[config.mk]
export PLATFORM = asap7
export DESIGN_NAME = programmable_frequency_divisor
export DESIGN_NICKNAME = d
export VERILOG_FILES = /design/src/rtl/programmable_frequency_divisor.sv
export SDC_FILE = /design/constraint.sdc
export NUM_CORES = 1
export LEC_CHECK = 0
export ABC_AREA = 1
export BUFFER_PORTS_ARGS = -buffer_cell BUFx2_ASAP7_75t_R
export CAP_MARGIN = 20
export CELL_PAD_IN_SITES_DETAIL_PLACEMENT = 1
export CELL_PAD_IN_SITES_GLOBAL_PLACEMENT = 2
export CORE_MARGIN = 1
export CORE_UTILIZATION = 35
export CORNER = TC
export CTS_BUF_LIST = BUFx16f_ASAP7_75t_R
export CTS_CLUSTER_DIAMETER = 5
export CTS_CLUSTER_SIZE = 16
export DETAILED_ROUTE_END_ITERATION = 8
export HOLD_SLACK_MARGIN = 3.0
export PLACE_DENSITY_LB_ADDON = 0.1
export SLEW_MARGIN = 20
export SYNTH_ARGS = -nofsm -noshare
export SYNTH_HDL_FRONTEND = slang
export SYNTH_SLANG_ARGS = --single-unit
[constraint.sdc]
# times in ps, capacitances in fF
create_clock -name clk50 -period 489 [get_ports clk50]
set_input_delay 97.8 -clock clk50 [delete_from_list [all_inputs] [get_ports clk50]]
set_output_delay 97.8 -clock clk50 [all_outputs]
set_load 10 [all_outputs]
[src/rtl/programmable_frequency_divisor.sv]
// Runtime-programmable clock divider: square-wave enable clock plus tick,
// with continuous / one-shot modes, pause via enable, and abort via load.
module programmable_frequency_divisor #(
   parameter int               WIDTH       = 26,
   parameter logic [WIDTH-1:0] DEFAULT_DIV = WIDTH'(25000000)
) (
   input  logic             clk50,
   input  logic             reset,
   input  logic             enable,
   input  logic             load,
   input  logic [WIDTH-1:0] div_value,
   input  logic             mode,
   input  logic             start,
   output logic             clk,
   output logic             tick,
   output logic             busy,
   output logic             done,
   output logic             load_err,
   output logic [WIDTH-1:0] div_active
);

   logic [WIDTH-1:0] r_counter;
   logic [WIDTH-1:0] r_div_active;
   logic             r_clk;
   logic             r_tick;
   logic             r_busy;
   logic             r_done;
   logic             r_load_err;

   logic             w_load_ok;
   logic             w_load_bad;
   logic             w_start_ok;
   logic             w_count;
   logic             w_wrap;
   logic [WIDTH-1:0] w_div_m1;

   // A zero load is rejected but still outranks start, so start is dropped.
   assign w_load_ok  = load && (div_value != '0);
   assign w_load_bad = load && (div_value == '0);
   assign w_start_ok = start && mode && !r_busy && !load;
   assign w_count    = enable && (r_busy || !mode);
   assign w_div_m1   = r_div_active - {{(WIDTH-1){1'b0}}, 1'b1};
   assign w_wrap     = (r_counter == w_div_m1);

   always_ff @(posedge clk50) begin
      if (reset) begin
         r_counter    <= '0;
         r_div_active <= DEFAULT_DIV;
         r_clk        <= 1'b0;
         r_tick       <= 1'b0;
         r_busy       <= 1'b0;
         r_done       <= 1'b0;
         r_load_err   <= 1'b0;
      end else begin
         r_tick     <= 1'b0;
         r_done     <= 1'b0;
         r_load_err <= 1'b0;
         if (w_load_ok) begin
            r_div_active <= div_value;
            r_counter    <= '0;
            r_clk        <= 1'b0;
            r_busy       <= 1'b0;
         end else begin
            if (w_load_bad)
               r_load_err <= 1'b1;
            if (w_start_ok) begin
               r_counter <= '0;
               r_clk     <= 1'b0;
               r_busy    <= 1'b1;
            end else if (w_count) begin
               if (!w_wrap) begin
                  r_counter <= r_counter + {{(WIDTH-1){1'b0}}, 1'b1};
               end else begin
                  r_counter <= '0;
                  r_clk     <= !r_clk;
                  // Rising half of the wave emits tick; falling half ends a one-shot.
                  if (!r_clk)
                     r_tick <= 1'b1;
                  else if (r_busy) begin
                     r_busy <= 1'b0;
                     r_done <= 1'b1;
                  end
               end
            end
         end
      end
   end

   assign clk        = r_clk;
   assign tick       = r_tick;
   assign busy       = r_busy;
   assign done       = r_done;
   assign load_err   = r_load_err;
   assign div_active = r_div_active;

endmodule

==> impl_metrics.prom, run 1 <==
# TYPE chip_impl_metric gauge
chip_impl_metric{name="crit_path_max_incr_delay",unit="ps"} 75
chip_impl_metric{name="grt_pass1_wl",unit="um"} 1980
chip_impl_metric{name="post-place-ws",unit="ps"} 48.3
chip_impl_metric{name="maxCapViolations",unit=""} 0
chip_impl_metric{name="timing.clock.skew",unit="ps"} 3.28
chip_impl_info{name="ctsRootBufferMaster",value="BUFx16f_ASAP7_75t_R"} 1
chip_impl_info{name="synthMostInstantiatedCell",value="INVx1_ASAP7_75t_R"} 1
chip_impl_metric{name="max_slew.worst_pin.slew",unit="ps"} 139
chip_impl_info{name="min_path_type",value="reg -> reg"} 1
chip_impl_metric{name="floorplan.die.height",unit="um"} 14.9
chip_impl_metric{name="p_leak",unit="nW"} 55.5
chip_impl_metric{name="final_core_util",unit="%"} 41.8
chip_impl_metric{name="drt_iter0_drc",unit=""} 16
chip_impl_info{name="yosys_most_used_dff",value="DFFHQNx1_ASAP7_75t_R"} 1
chip_impl_metric{name="wire_length_on_m2",unit="um"} 572
chip_impl_metric{name="start_util",unit="%"} 35.7
chip_impl_metric{name="drc",unit=""} 0
chip_impl_metric{name="synth_nets",unit=""} 495
chip_impl_metric{name="areaGrowthSynthToFinish",unit="%"} 17.1
chip_impl_metric{name="m3_wirelength",unit="um"} 552
chip_impl_metric{name="critPathRequiredTime",unit="ps"} 527
chip_impl_metric{name="multi_input_comb_area",unit="sq um"} 37.1
chip_impl_info{name="crit_chain",value="NAND2x2 -> NOR2x2 -> NAND2x2 -> NOR2x2 -> NAND3x1 -> NOR3x1 -> XOR2x2 -> INVx1 -> NOR2x1 -> NAND2x1 -> OAI21x1 -> BUFx6f -> NOR3x1"} 1
chip_impl_metric{name="setup_total_negative_slack",unit="ps"} 0
chip_impl_metric{name="chipWidth",unit="um"} 14.9
chip_impl_metric{name="cts_hold_repair.buffers",unit=""} 0
chip_impl_metric{name="top_level_ports",unit=""} 63
chip_impl_info{name="worst_path_max_delay_cell",value="DFFHQNx1_ASAP7_75t_R"} 1
chip_impl_metric{name="synth-warning-count",unit=""} 1
chip_impl_metric{name="achievable-frequency",unit="GHz"} 2.28
chip_impl_info{name="clock_tree_from_tritoncts",value="built"} 1
chip_impl_metric{name="path_max_fanout",unit=""} 10
chip_impl_metric{name="grt_use_total",unit="%"} 7.10
chip_impl_metric{name="synth.ff_latch_count",unit=""} 57
chip_impl_metric{name="antennaDiodeCount",unit=""} 0
chip_impl_metric{name="irDropWorstVdd",unit="mV"} 1.93
chip_impl_metric{name="cellPowerDensity",unit="nW/um^2"} 6170
chip_impl_metric{name="clk_pin_slew",unit="ps"} 10
chip_impl_metric{name="final_number_of_hold_violating_endpoints",unit=""} 0
chip_impl_metric{name="grt_pass1_vias",unit=""} 3922
chip_impl_metric{name="grt_remaining_overflow",unit=""} 0
chip_impl_metric{name="routed-via-count",unit=""} 3828
chip_impl_metric{name="clock_tree.buffer_depth",unit=""} 2
chip_impl_metric{name="fin_crit",unit="ps"} 438
chip_impl_metric{name="critical_path_arrival",unit="ps"} 476
chip_impl_metric{name="wl",unit="um"} 1230
chip_impl_metric{name="clock_sinks",unit=""} 57
chip_impl_metric{name="postCtsSetupRepairBufs",unit=""} 0
chip_impl_info{name="setup_repair_after_global_routing_missed_its_margin",value="false"} 1
chip_impl_info{name="crit_path_start_kind",value="flop"} 1
chip_impl_metric{name="setup_violations",unit=""} 0
chip_impl_metric{name="place_hpwl",unit="um"} 1050
chip_impl_metric{name="maximum_number_of_pins_on_one_net_before_global_route_repair",unit=""} 24
chip_impl_metric{name="synth_top_area_share",unit="%"} 28.6
chip_impl_metric{name="wire_per_inst",unit="um"} 1.96
chip_impl_info{name="netlist_top_cells_count",value="73 x INVx1_ASAP7_75t_R, 57 x DFFHQNx1_ASAP7_75t_R, 48 x NAND2x1_ASAP7_75t_R"} 1
chip_impl_metric{name="design.die.area",unit="sq um"} 222
chip_impl_metric{name="synth_sequential_area_ratio",unit="%"} 28.6
chip_impl_info{name="cp-end-kind",value="flop"} 1
chip_impl_metric{name="route.antenna.remaining_nets",unit=""} 0
chip_impl_metric{name="clkLatencyLatePin",unit="ps"} 47
chip_impl_metric{name="routed-wl-m4",unit="um"} 83
chip_impl_metric{name="post_cts.resized_instances",unit=""} 0
chip_impl_metric{name="synthArstFlopShare",unit="%"} 0
chip_impl_metric{name="cts_max_level",unit=""} 3
chip_impl_metric{name="setup_ws",unit="ps"} 51.1
chip_impl_metric{name="placeableCoreArea",unit="sq um"} 163
chip_impl_metric{name="synth.lib_cells_used.distinct",unit=""} 31
chip_impl_metric{name="final_layout_size_suffix_gt1_share",unit="%"} 34.2
chip_impl_metric{name="rows",unit=""} 47
chip_impl_info{name="timing_worst_setup_path_type",value="reg -> reg"} 1
chip_impl_info{name="synth_area_leader_cell",value="DFFHQNx1_ASAP7_75t_R"} 1
chip_impl_info{name="status",value="finished clean"} 1
chip_impl_metric{name="post-route-period-util",unit="%"} 89.6
chip_impl_metric{name="drt-pass1-iter-count",unit=""} 3
chip_impl_metric{name="synthesis.area_per_instance",unit="sq um"} 0.126
chip_impl_metric{name="nNetsFinal",unit=""} 565
chip_impl_metric{name="n_fill_cell",unit=""} 1043
chip_impl_metric{name="combined_flip_flop_and_latch_cell_area",unit="sq um"} 16.6
chip_impl_metric{name="gp_congestion",unit=""} 0.538
chip_impl_metric{name="syn-cell-area",unit="sq um"} 58.2
chip_impl_metric{name="drv_slew",unit=""} 0
chip_impl_metric{name="synthesis.instances",unit=""} 463
chip_impl_metric{name="cts_inserted_buffers",unit=""} 9
chip_impl_info{name="post_synth_main_area_contributors",value="DFFHQNx1_ASAP7_75t_R 29%, XOR2x2_ASAP7_75t_R 8.3%, NAND2x1_ASAP7_75t_R 7.2%, NOR2x1_ASAP7_75t_R 6.5%, NAND3x1_ASAP7_75t_R 5.5%"} 1
chip_impl_metric{name="post_drt_via_cell_ratio",unit=""} 6.09
chip_impl_metric{name="max_slew_margin",unit="%"} 56.7
chip_impl_metric{name="buffer_ports.inserted",unit=""} 62
## critical path, delay by kind of cell, from the launching register on
kind	cells	cell delay, ps
compound gates	1	45
xor+xnor	1	40
simple gates	9	206
flops	1	75
buf+inv	2	52
## cells by family after synthesis
family          count (synthesis)  share of synthesized area (%)
compound gates                 90                           15.8
flops                          57                           28.6
xor+xnor                       47                           13.1
buf+inv                        86                           7.67
simple gates                  183                           34.9
## through the flow
step                      area, sq um  instances  hold WS [ps]  power (mW)
after floorplan                  58.2        463          70.5       0.220
after detailed placement         65.0        616          76.2       0.236
after global routing             68.1        629          77.8       0.433
after CTS                        68.1        629          76.2       0.424
final                            68.1        629          73.6       0.421
after global placement           65.0        616          75.3       0.235
## sequential cells by signal, summed over array words and instances, names as in the netlist
signal / count
busy: 1
clk: 1
div_active: 26
done: 1
load_err: 1
r_counter: 26
tick: 1
## worst paths after layout
check                             start                         to  slack [ps]  cells past startpoint
max          div_active[2]$_SDFFE_PP0P_  r_counter[5]$_SDFFE_PP0P_          51                     13
min reg2reg            clk$_SDFFE_PP0P_          busy$_SDFFE_PP0P_          74                      2
max reg2reg  div_active[2]$_SDFFE_PP0P_  r_counter[5]$_SDFFE_PP0P_          51                     13
min                    clk$_SDFFE_PP0P_          busy$_SDFFE_PP0P_          74                      2
## layer usage
layer	part of all wire, %	GRT usage, %	vias up
M2	46	16.5	2086
M6	0	0	0
M1	-	-	1613
M4	6.7	3.19	29
M5	2.1	2.16	0
M3	45	13.0	100
M7	0	0	-
## final cells by class
cell class	count	share of cell area [%]
clock buffer	9	4.24
clock inverter	4	0.300
inverter	75	4.86
multi-input combinational	320	54.4
sequential	57	24.4
tap	94	4.02
timing repair buffer	70	7.75
## layout by cell type, fill, tap and decap left out, types with 4 or more instances in the layout
master,n
INVx1_ASAP7_75t_R,75
BUFx2_ASAP7_75t_R,62
DFFHQNx1_ASAP7_75t_R,57
NAND2x1_ASAP7_75t_R,48
NOR2x1_ASAP7_75t_R,43
AO21x1_ASAP7_75t_R,31
OA21x2_ASAP7_75t_R,30
XOR2x2_ASAP7_75t_R,30
NAND3x1_ASAP7_75t_R,20
NOR3x1_ASAP7_75t_R,16
AOI21x1_ASAP7_75t_R,14
OAI21x1_ASAP7_75t_R,13
NOR2x2_ASAP7_75t_R,12
XNOR2x2_ASAP7_75t_R,12
AND4x1_ASAP7_75t_R,10
AND2x2_ASAP7_75t_R,9
BUFx16f_ASAP7_75t_R,9
OR4x1_ASAP7_75t_R,7
BUFx3_ASAP7_75t_R,7
AND3x1_ASAP7_75t_R,5
INVx2_ASAP7_75t_R,4
OR3x1_ASAP7_75t_R,4
NAND2x2_ASAP7_75t_R,4
XOR2x1_ASAP7_75t_R,4
## power breakdown
group	leakage, nW	switching, mW	total (mW)	internal (mW)
sequential	12.6	0.00596	0.150	0.144
combinational	38.0	0.0498	0.0814	0.0316
clock	4.76	0.0616	0.189	0.127
No activity file was read; power rests on OpenSTA's default activity.
==> inputs of run 2 (changes only) <==
==> constraint.sdc (replaced) <==
# times in ps, capacitances in fF
create_clock -name clk50 -period 489 [get_ports clk50]
set_input_delay 146.7 -clock clk50 [delete_from_list [all_inputs] [get_ports clk50]]
set_output_delay 146.7 -clock clk50 [all_outputs]
set_load 10 [all_outputs]
==> impl_metrics.prom, run 2 (synthesis results as in run 1) <==
# TYPE chip_impl_metric gauge
chip_impl_metric{name="wl",unit="um"} 1230
chip_impl_metric{name="grt_remaining_overflow",unit=""} 0
chip_impl_metric{name="post-route-period-util",unit="%"} 89.2
chip_impl_metric{name="cts_max_level",unit=""} 3
chip_impl_metric{name="top_level_ports",unit=""} 63
chip_impl_metric{name="post_layout_nonfiller_instances",unit=""} 633
chip_impl_metric{name="place_hpwl",unit="um"} 1060
chip_impl_metric{name="chipWidth",unit="um"} 14.9
chip_impl_metric{name="antennaDiodeCount",unit=""} 0
chip_impl_metric{name="start_util",unit="%"} 35.7
chip_impl_info{name="timing_worst_setup_path_type",value="reg -> reg"} 1
chip_impl_info{name="ctsRootBufferMaster",value="BUFx16f_ASAP7_75t_R"} 1
chip_impl_metric{name="drv_slew",unit=""} 0
chip_impl_metric{name="clock_sinks",unit=""} 57
chip_impl_metric{name="max_slew.worst_pin.slew",unit="ps"} 95.4
chip_impl_metric{name="wire_per_inst",unit="um"} 1.95
chip_impl_metric{name="grt_use_total",unit="%"} 7.07
chip_impl_metric{name="final_number_of_hold_violating_endpoints",unit=""} 0
chip_impl_metric{name="critical_path_arrival",unit="ps"} 468
chip_impl_info{name="min_path_type",value="reg -> reg"} 1
chip_impl_metric{name="routed-via-count",unit=""} 3882
chip_impl_metric{name="multi_input_comb_area",unit="sq um"} 37.1
chip_impl_metric{name="p_leak",unit="nW"} 55.6
chip_impl_metric{name="max_slew_margin",unit="%"} 70.2
chip_impl_metric{name="drc",unit=""} 0
chip_impl_metric{name="final_core_util",unit="%"} 41.9
chip_impl_metric{name="clock_tree.buffer_depth",unit=""} 2
chip_impl_metric{name="final_layout_size_suffix_gt1_share",unit="%"} 34.7
chip_impl_info{name="crit_path_start_kind",value="flop"} 1
chip_impl_info{name="most_frequent_cells_in_the_layout",value="75 x INVx1_ASAP7_75t_R, 62 x BUFx2_ASAP7_75t_R, 57 x DFFHQNx1_ASAP7_75t_R, 48 x NAND2x1_ASAP7_75t_R, 43 x NOR2x1_ASAP7_75t_R"} 1
chip_impl_metric{name="gp_congestion",unit=""} 0.539
chip_impl_metric{name="drt_iter0_drc",unit=""} 39
chip_impl_metric{name="placed_cell_area",unit="sq um"} 65.1
chip_impl_metric{name="drt-pass1-iter-count",unit=""} 2
chip_impl_metric{name="critPathRequiredTime",unit="ps"} 521
chip_impl_metric{name="stdcell_area",unit="sq um"} 68.4
chip_impl_metric{name="design.die.area",unit="sq um"} 222
chip_impl_metric{name="irDropWorstVdd",unit="mV"} 1.80
chip_impl_metric{name="floorplan.die.height",unit="um"} 14.9
chip_impl_metric{name="combined_flip_flop_and_latch_cell_area",unit="sq um"} 16.6
chip_impl_info{name="clock_tree_from_tritoncts",value="built"} 1
chip_impl_metric{name="grt_pass1_wl",unit="um"} 1960
chip_impl_metric{name="path_max_fanout",unit=""} 10
chip_impl_info{name="layout.cells.most_common",value="INVx1_ASAP7_75t_R"} 1
chip_impl_metric{name="areaGrowthSynthToFinish",unit="%"} 17.5
chip_impl_metric{name="placed_cells",unit=""} 617
chip_impl_metric{name="nNetsFinal",unit=""} 566
chip_impl_metric{name="fin_crit",unit="ps"} 436
chip_impl_metric{name="grt_pass1_vias",unit=""} 3899
chip_impl_metric{name="cts_inserted_buffers",unit=""} 9
chip_impl_metric{name="postCtsSetupRepairBufs",unit=""} 0
chip_impl_metric{name="setup_total_negative_slack",unit="ps"} 0
chip_impl_metric{name="clk_pin_slew",unit="ps"} 10
chip_impl_metric{name="post_drt_via_cell_ratio",unit=""} 6.13
chip_impl_metric{name="n_fill_cell",unit=""} 1045
chip_impl_metric{name="cts_hold_repair.buffers",unit=""} 0
chip_impl_metric{name="route.antenna.remaining_nets",unit=""} 0
chip_impl_info{name="status",value="finished clean"} 1
chip_impl_metric{name="placeableCoreArea",unit="sq um"} 163
chip_impl_metric{name="timing.clock.skew",unit="ps"} 3.35
chip_impl_metric{name="achievable-frequency",unit="GHz"} 2.29
chip_impl_metric{name="post-place-ws",unit="ps"} 29.5
chip_impl_metric{name="buffer_ports.inserted",unit=""} 62
chip_impl_info{name="setup_repair_after_global_routing_missed_its_margin",value="false"} 1
chip_impl_metric{name="cellPowerDensity",unit="nW/um^2"} 6240
chip_impl_metric{name="setup_violations",unit=""} 0
chip_impl_metric{name="post_cts.resized_instances",unit=""} 0
chip_impl_metric{name="clkLatencyLatePin",unit="ps"} 47
chip_impl_metric{name="maxCapViolations",unit=""} 0
chip_impl_metric{name="setup_ws",unit="ps"} 53.0
chip_impl_metric{name="maximum_number_of_pins_on_one_net_before_global_route_repair",unit=""} 28
chip_impl_info{name="cp-end-kind",value="flop"} 1
chip_impl_metric{name="rows",unit=""} 47
run 2: changes by cell type in the layout (fill, tap and decap cells not counted):
cell / delta
BUFx3_ASAP7_75t_R: +2
INVx2_ASAP7_75t_R: +2
INVx3_ASAP7_75t_R: +1
BUFx6f_ASAP7_75t_R: -1
run 2: path summary, 6_finish.rpt:
check                          endpoint                        from  slack [ps]  depth (start not counted)
min          r_counter[22]$_SDFFE_PP0P_  r_counter[22]$_SDFFE_PP0P_          74                          3
min reg2reg  r_counter[22]$_SDFFE_PP0P_  r_counter[22]$_SDFFE_PP0P_          74                          3
max reg2reg   r_counter[6]$_SDFFE_PP0P_  div_active[1]$_SDFFE_PP0P_          53                         11
max           r_counter[6]$_SDFFE_PP0P_  div_active[1]$_SDFFE_PP0P_          53                         11
run 2: layout make-up:
class,count,area share (%)
multi-input cells,320,54.3
inverters,75,4.84
clock inverters,7,0.576
clock buffers,9,4.22
well taps,94,4.01
repair buffers,71,7.76
flip-flops and latches,57,24.3
run 2: report_power, final:
part | switching [mW] | internal [mW]
Sequential | 0.00637 | 0.144
Combinational | 0.0494 | 0.0315
Clock | 0.0661 | 0.129
run 2: critical path, cell delays in order, from the launching register on:
cell,delay [ps]
DFFHQNx1_ASAP7_75t_R,81
NAND2x2_ASAP7_75t_R,44
NOR2x2_ASAP7_75t_R,27
NAND2x2_ASAP7_75t_R,17
NOR2x2_ASAP7_75t_R,27
NAND3x1_ASAP7_75t_R,33
XOR2x2_ASAP7_75t_R,32
NAND2x1_ASAP7_75t_R,11
NAND2x1_ASAP7_75t_R,19
NOR2x2_ASAP7_75t_R,22
NAND3x1_ASAP7_75t_R,54
AND4x1_ASAP7_75t_R,44
run 2: per-layer routing:
layer  GRT usage, %  routed length (um)  vias to the layer above
M7                0                   0                        -
M2             16.4                 573                     2113
M3             13.0                 550                      121
M4             3.28                  85                       27
M6                0                   0                        0
M5             1.96                  24                        0
M1                -                   -                     1621
run 2: metrics by stage:
| stage | power (mW) | hold WS (ps) |
|---|---|---|
| 2_1_floorplan | 0.220 | 70.5 |
| 3_3_place_gp | 0.235 | 73.3 |
| 3_5_place_dp | 0.235 | 74.4 |
| 4_1_cts | 0.430 | 74.8 |
| 5_1_grt | 0.439 | 78.9 |
| 6_report | 0.427 | 74.5 |
==> inputs of run 3 (changes only) <==
REMOVE_ABC_BUFFERS = 1   (was default)
==> impl_metrics.prom, run 3 (synthesis results as in run 1) <==
# TYPE chip_impl_metric gauge
chip_impl_metric{name="total_power",unit="uW"} 426
chip_impl_metric{name="post-route-period-util",unit="%"} 89.0
chip_impl_metric{name="timing.clock.skew",unit="ps"} 3.53
chip_impl_metric{name="gp_congestion",unit=""} 0.544
chip_impl_metric{name="wire_per_inst",unit="um"} 1.92
chip_impl_metric{name="clk_pin_slew",unit="ps"} 10
chip_impl_metric{name="nNetsFinal",unit=""} 565
chip_impl_metric{name="setup_total_negative_slack",unit="ps"} 0
chip_impl_metric{name="maximum_number_of_pins_on_one_net_before_global_route_repair",unit=""} 28
chip_impl_info{name="setup_repair_after_global_routing_missed_its_margin",value="false"} 1
chip_impl_metric{name="holdWs",unit="ps"} 74.4
chip_impl_metric{name="antennaDiodeCount",unit=""} 0
chip_impl_metric{name="clock_sinks",unit=""} 57
chip_impl_metric{name="cts_max_level",unit=""} 3
chip_impl_metric{name="cts_hold_repair.buffers",unit=""} 0
chip_impl_metric{name="route.antenna.remaining_nets",unit=""} 0
chip_impl_metric{name="placed_cells",unit=""} 616
chip_impl_metric{name="design.die.area",unit="sq um"} 222
chip_impl_metric{name="worst_hold_path.num_cells",unit=""} 2
chip_impl_metric{name="grt_pass1_vias",unit=""} 3825
chip_impl_metric{name="fin_crit",unit="ps"} 435
chip_impl_info{name="timing_worst_setup_path_type",value="reg -> reg"} 1
chip_impl_metric{name="grt_use_total",unit="%"} 6.97
chip_impl_info{name="most_frequent_cells_in_the_layout",value="74 x INVx1_ASAP7_75t_R, 62 x BUFx2_ASAP7_75t_R, 57 x DFFHQNx1_ASAP7_75t_R, 48 x NAND2x1_ASAP7_75t_R, 43 x NOR2x1_ASAP7_75t_R"} 1
chip_impl_metric{name="clock_tree.buffer_depth",unit=""} 2
chip_impl_metric{name="p_leak",unit="nW"} 55.5
chip_impl_info{name="min_path_type",value="reg -> reg"} 1
chip_impl_metric{name="max_slew.worst_pin.slew",unit="ps"} 95.4
chip_impl_metric{name="top_level_ports",unit=""} 63
chip_impl_info{name="layout.cells.most_common",value="INVx1_ASAP7_75t_R"} 1
chip_impl_metric{name="post_cts.resized_instances",unit=""} 0
chip_impl_metric{name="clkLatencyLatePin",unit="ps"} 47
chip_impl_metric{name="achievable-frequency",unit="GHz"} 2.30
chip_impl_metric{name="final_layout_size_suffix_gt1_share",unit="%"} 34.8
chip_impl_info{name="status",value="finished clean"} 1
chip_impl_metric{name="cellPowerDensity",unit="nW/um^2"} 6240
chip_impl_metric{name="wl",unit="um"} 1220
chip_impl_metric{name="chipWidth",unit="um"} 14.9
chip_impl_metric{name="final_number_of_hold_violating_endpoints",unit=""} 0
chip_impl_info{name="ctsRootBufferMaster",value="BUFx16f_ASAP7_75t_R"} 1
chip_impl_metric{name="final_core_util",unit="%"} 41.9
chip_impl_metric{name="drt-pass1-iter-count",unit=""} 3
chip_impl_info{name="crit_path_start_kind",value="flop"} 1
chip_impl_info{name="holdCritStartpoint",value="clk$_SDFFE_PP0P_"} 1
chip_impl_info{name="worstHoldEndpoint",value="busy$_SDFFE_PP0P_"} 1
chip_impl_metric{name="placed_cell_area",unit="sq um"} 65.0
chip_impl_info{name="crit_start",value="div_active[1]$_SDFFE_PP0P_"} 1
chip_impl_metric{name="worst-r2r-setup-slack",unit="ps"} 54
chip_impl_info{name="reg2reg_to",value="r_counter[12]$_SDFFE_PP0P_"} 1
chip_impl_metric{name="cts_inserted_buffers",unit=""} 9
chip_impl_metric{name="stdcell_area",unit="sq um"} 68.3
chip_impl_metric{name="grt_pass1_wl",unit="um"} 1940
chip_impl_metric{name="post_drt_via_cell_ratio",unit=""} 6.05
chip_impl_metric{name="postCtsSetupRepairBufs",unit=""} 0
chip_impl_metric{name="grt_remaining_overflow",unit=""} 0
chip_impl_metric{name="buffer_ports.inserted",unit=""} 62
chip_impl_metric{name="drt_iter0_drc",unit=""} 29
chip_impl_metric{name="rr_worst_depth",unit=""} 11
chip_impl_metric{name="drc",unit=""} 0
chip_impl_metric{name="irDropWorstVdd",unit="mV"} 1.81
chip_impl_info{name="regToRegStartpoint",value="div_active[1]$_SDFFE_PP0P_"} 1
chip_impl_metric{name="placeableCoreArea",unit="sq um"} 163
chip_impl_metric{name="post-place-ws",unit="ps"} 27.6
chip_impl_metric{name="setup_ws",unit="ps"} 53.7
chip_impl_metric{name="critical_path_arrival",unit="ps"} 467
chip_impl_metric{name="post_layout_nonfiller_instances",unit=""} 632
chip_impl_metric{name="rows",unit=""} 47
chip_impl_metric{name="areaGrowthSynthToFinish",unit="%"} 17.3
chip_impl_metric{name="critPathRequiredTime",unit="ps"} 521
chip_impl_metric{name="n_fill_cell",unit=""} 1050
chip_impl_metric{name="start_util",unit="%"} 35.7
chip_impl_metric{name="place_hpwl",unit="um"} 1040
chip_impl_metric{name="path_max_fanout",unit=""} 10
chip_impl_metric{name="maxCapViolations",unit=""} 0
chip_impl_metric{name="floorplan.die.height",unit="um"} 14.9
chip_impl_info{name="cp-end-kind",value="flop"} 1
chip_impl_metric{name="setup_violations",unit=""} 0
chip_impl_metric{name="routed-via-count",unit=""} 3825
chip_impl_metric{name="max_slew_margin",unit="%"} 70.2
chip_impl_metric{name="drv_slew",unit=""} 0
chip_impl_info{name="clock_tree_from_tritoncts",value="built"} 1
run 3: changes by cell type in the layout (fill, tap and decap cells not counted):
cell,previous run,this run
BUFx3_ASAP7_75t_R,9,8
INVx1_ASAP7_75t_R,75,74
INVx2_ASAP7_75t_R,6,8
INVx3_ASAP7_75t_R,1,0
run 3: final cells by class:
type	count	area (sq um)	area share, %
multi-input cells	320	37.1	54.3
well taps	94	2.74	4.02
inverters	75	3.31	4.85
clock inverters	7	0.394	0.577
clock buffers	9	2.89	4.23
flip-flops and latches	57	16.6	24.3
repair buffers	70	5.22	7.65
run 3: layer usage:
metal / global-route usage, % / vias to the layer above / routed length [um] / part of all wire, %
M7: 0 / - / 0 / 0
M6: 0 / 0 / 0 / 0
M5: 2.20 / 0 / 27 / 2.2
M4: 2.82 / 33 / 72 / 5.9
M3: 12.5 / 109 / 543 / 45
M2: 16.7 / 2065 / 572 / 47
M1: - / 1618 / - / -
run 3: worst max path at each step:
stage | endpoint | slack [ps]
2_1_floorplan | r_counter[14]$_SDFFE_PP0P_ | -70
3_3_place_gp | r_counter[18]$_SDFFE_PP0P_ | 29
3_5_place_dp | r_counter[12]$_SDFFE_PP0P_ | 28
4_1_cts | r_counter[12]$_SDFFE_PP0P_ | 48
5_1_grt | r_counter[6]$_SDFFE_PP0P_ | 33
6_report | r_counter[12]$_SDFFE_PP0P_ | 54
run 3: where the power goes:
group	internal, mW	switching (mW)
logic	0.0314	0.0491
registers	0.144	0.00628
clock network	0.129	0.0657
run 3: worst max-delay path, stage by stage (launching register included):
cell and delay (ps):
DFFHQNx1_ASAP7_75t_R 82, NAND2x2_ASAP7_75t_R 45, NOR2x2_ASAP7_75t_R 27, NAND2x2_ASAP7_75t_R 17, NOR2x2_ASAP7_75t_R 27, NAND3x1_ASAP7_75t_R 32, XOR2x2_ASAP7_75t_R 32, NAND2x1_ASAP7_75t_R 11
NAND2x1_ASAP7_75t_R 19, NOR2x2_ASAP7_75t_R 22, NAND3x1_ASAP7_75t_R 53, AND4x1_ASAP7_75t_R 45
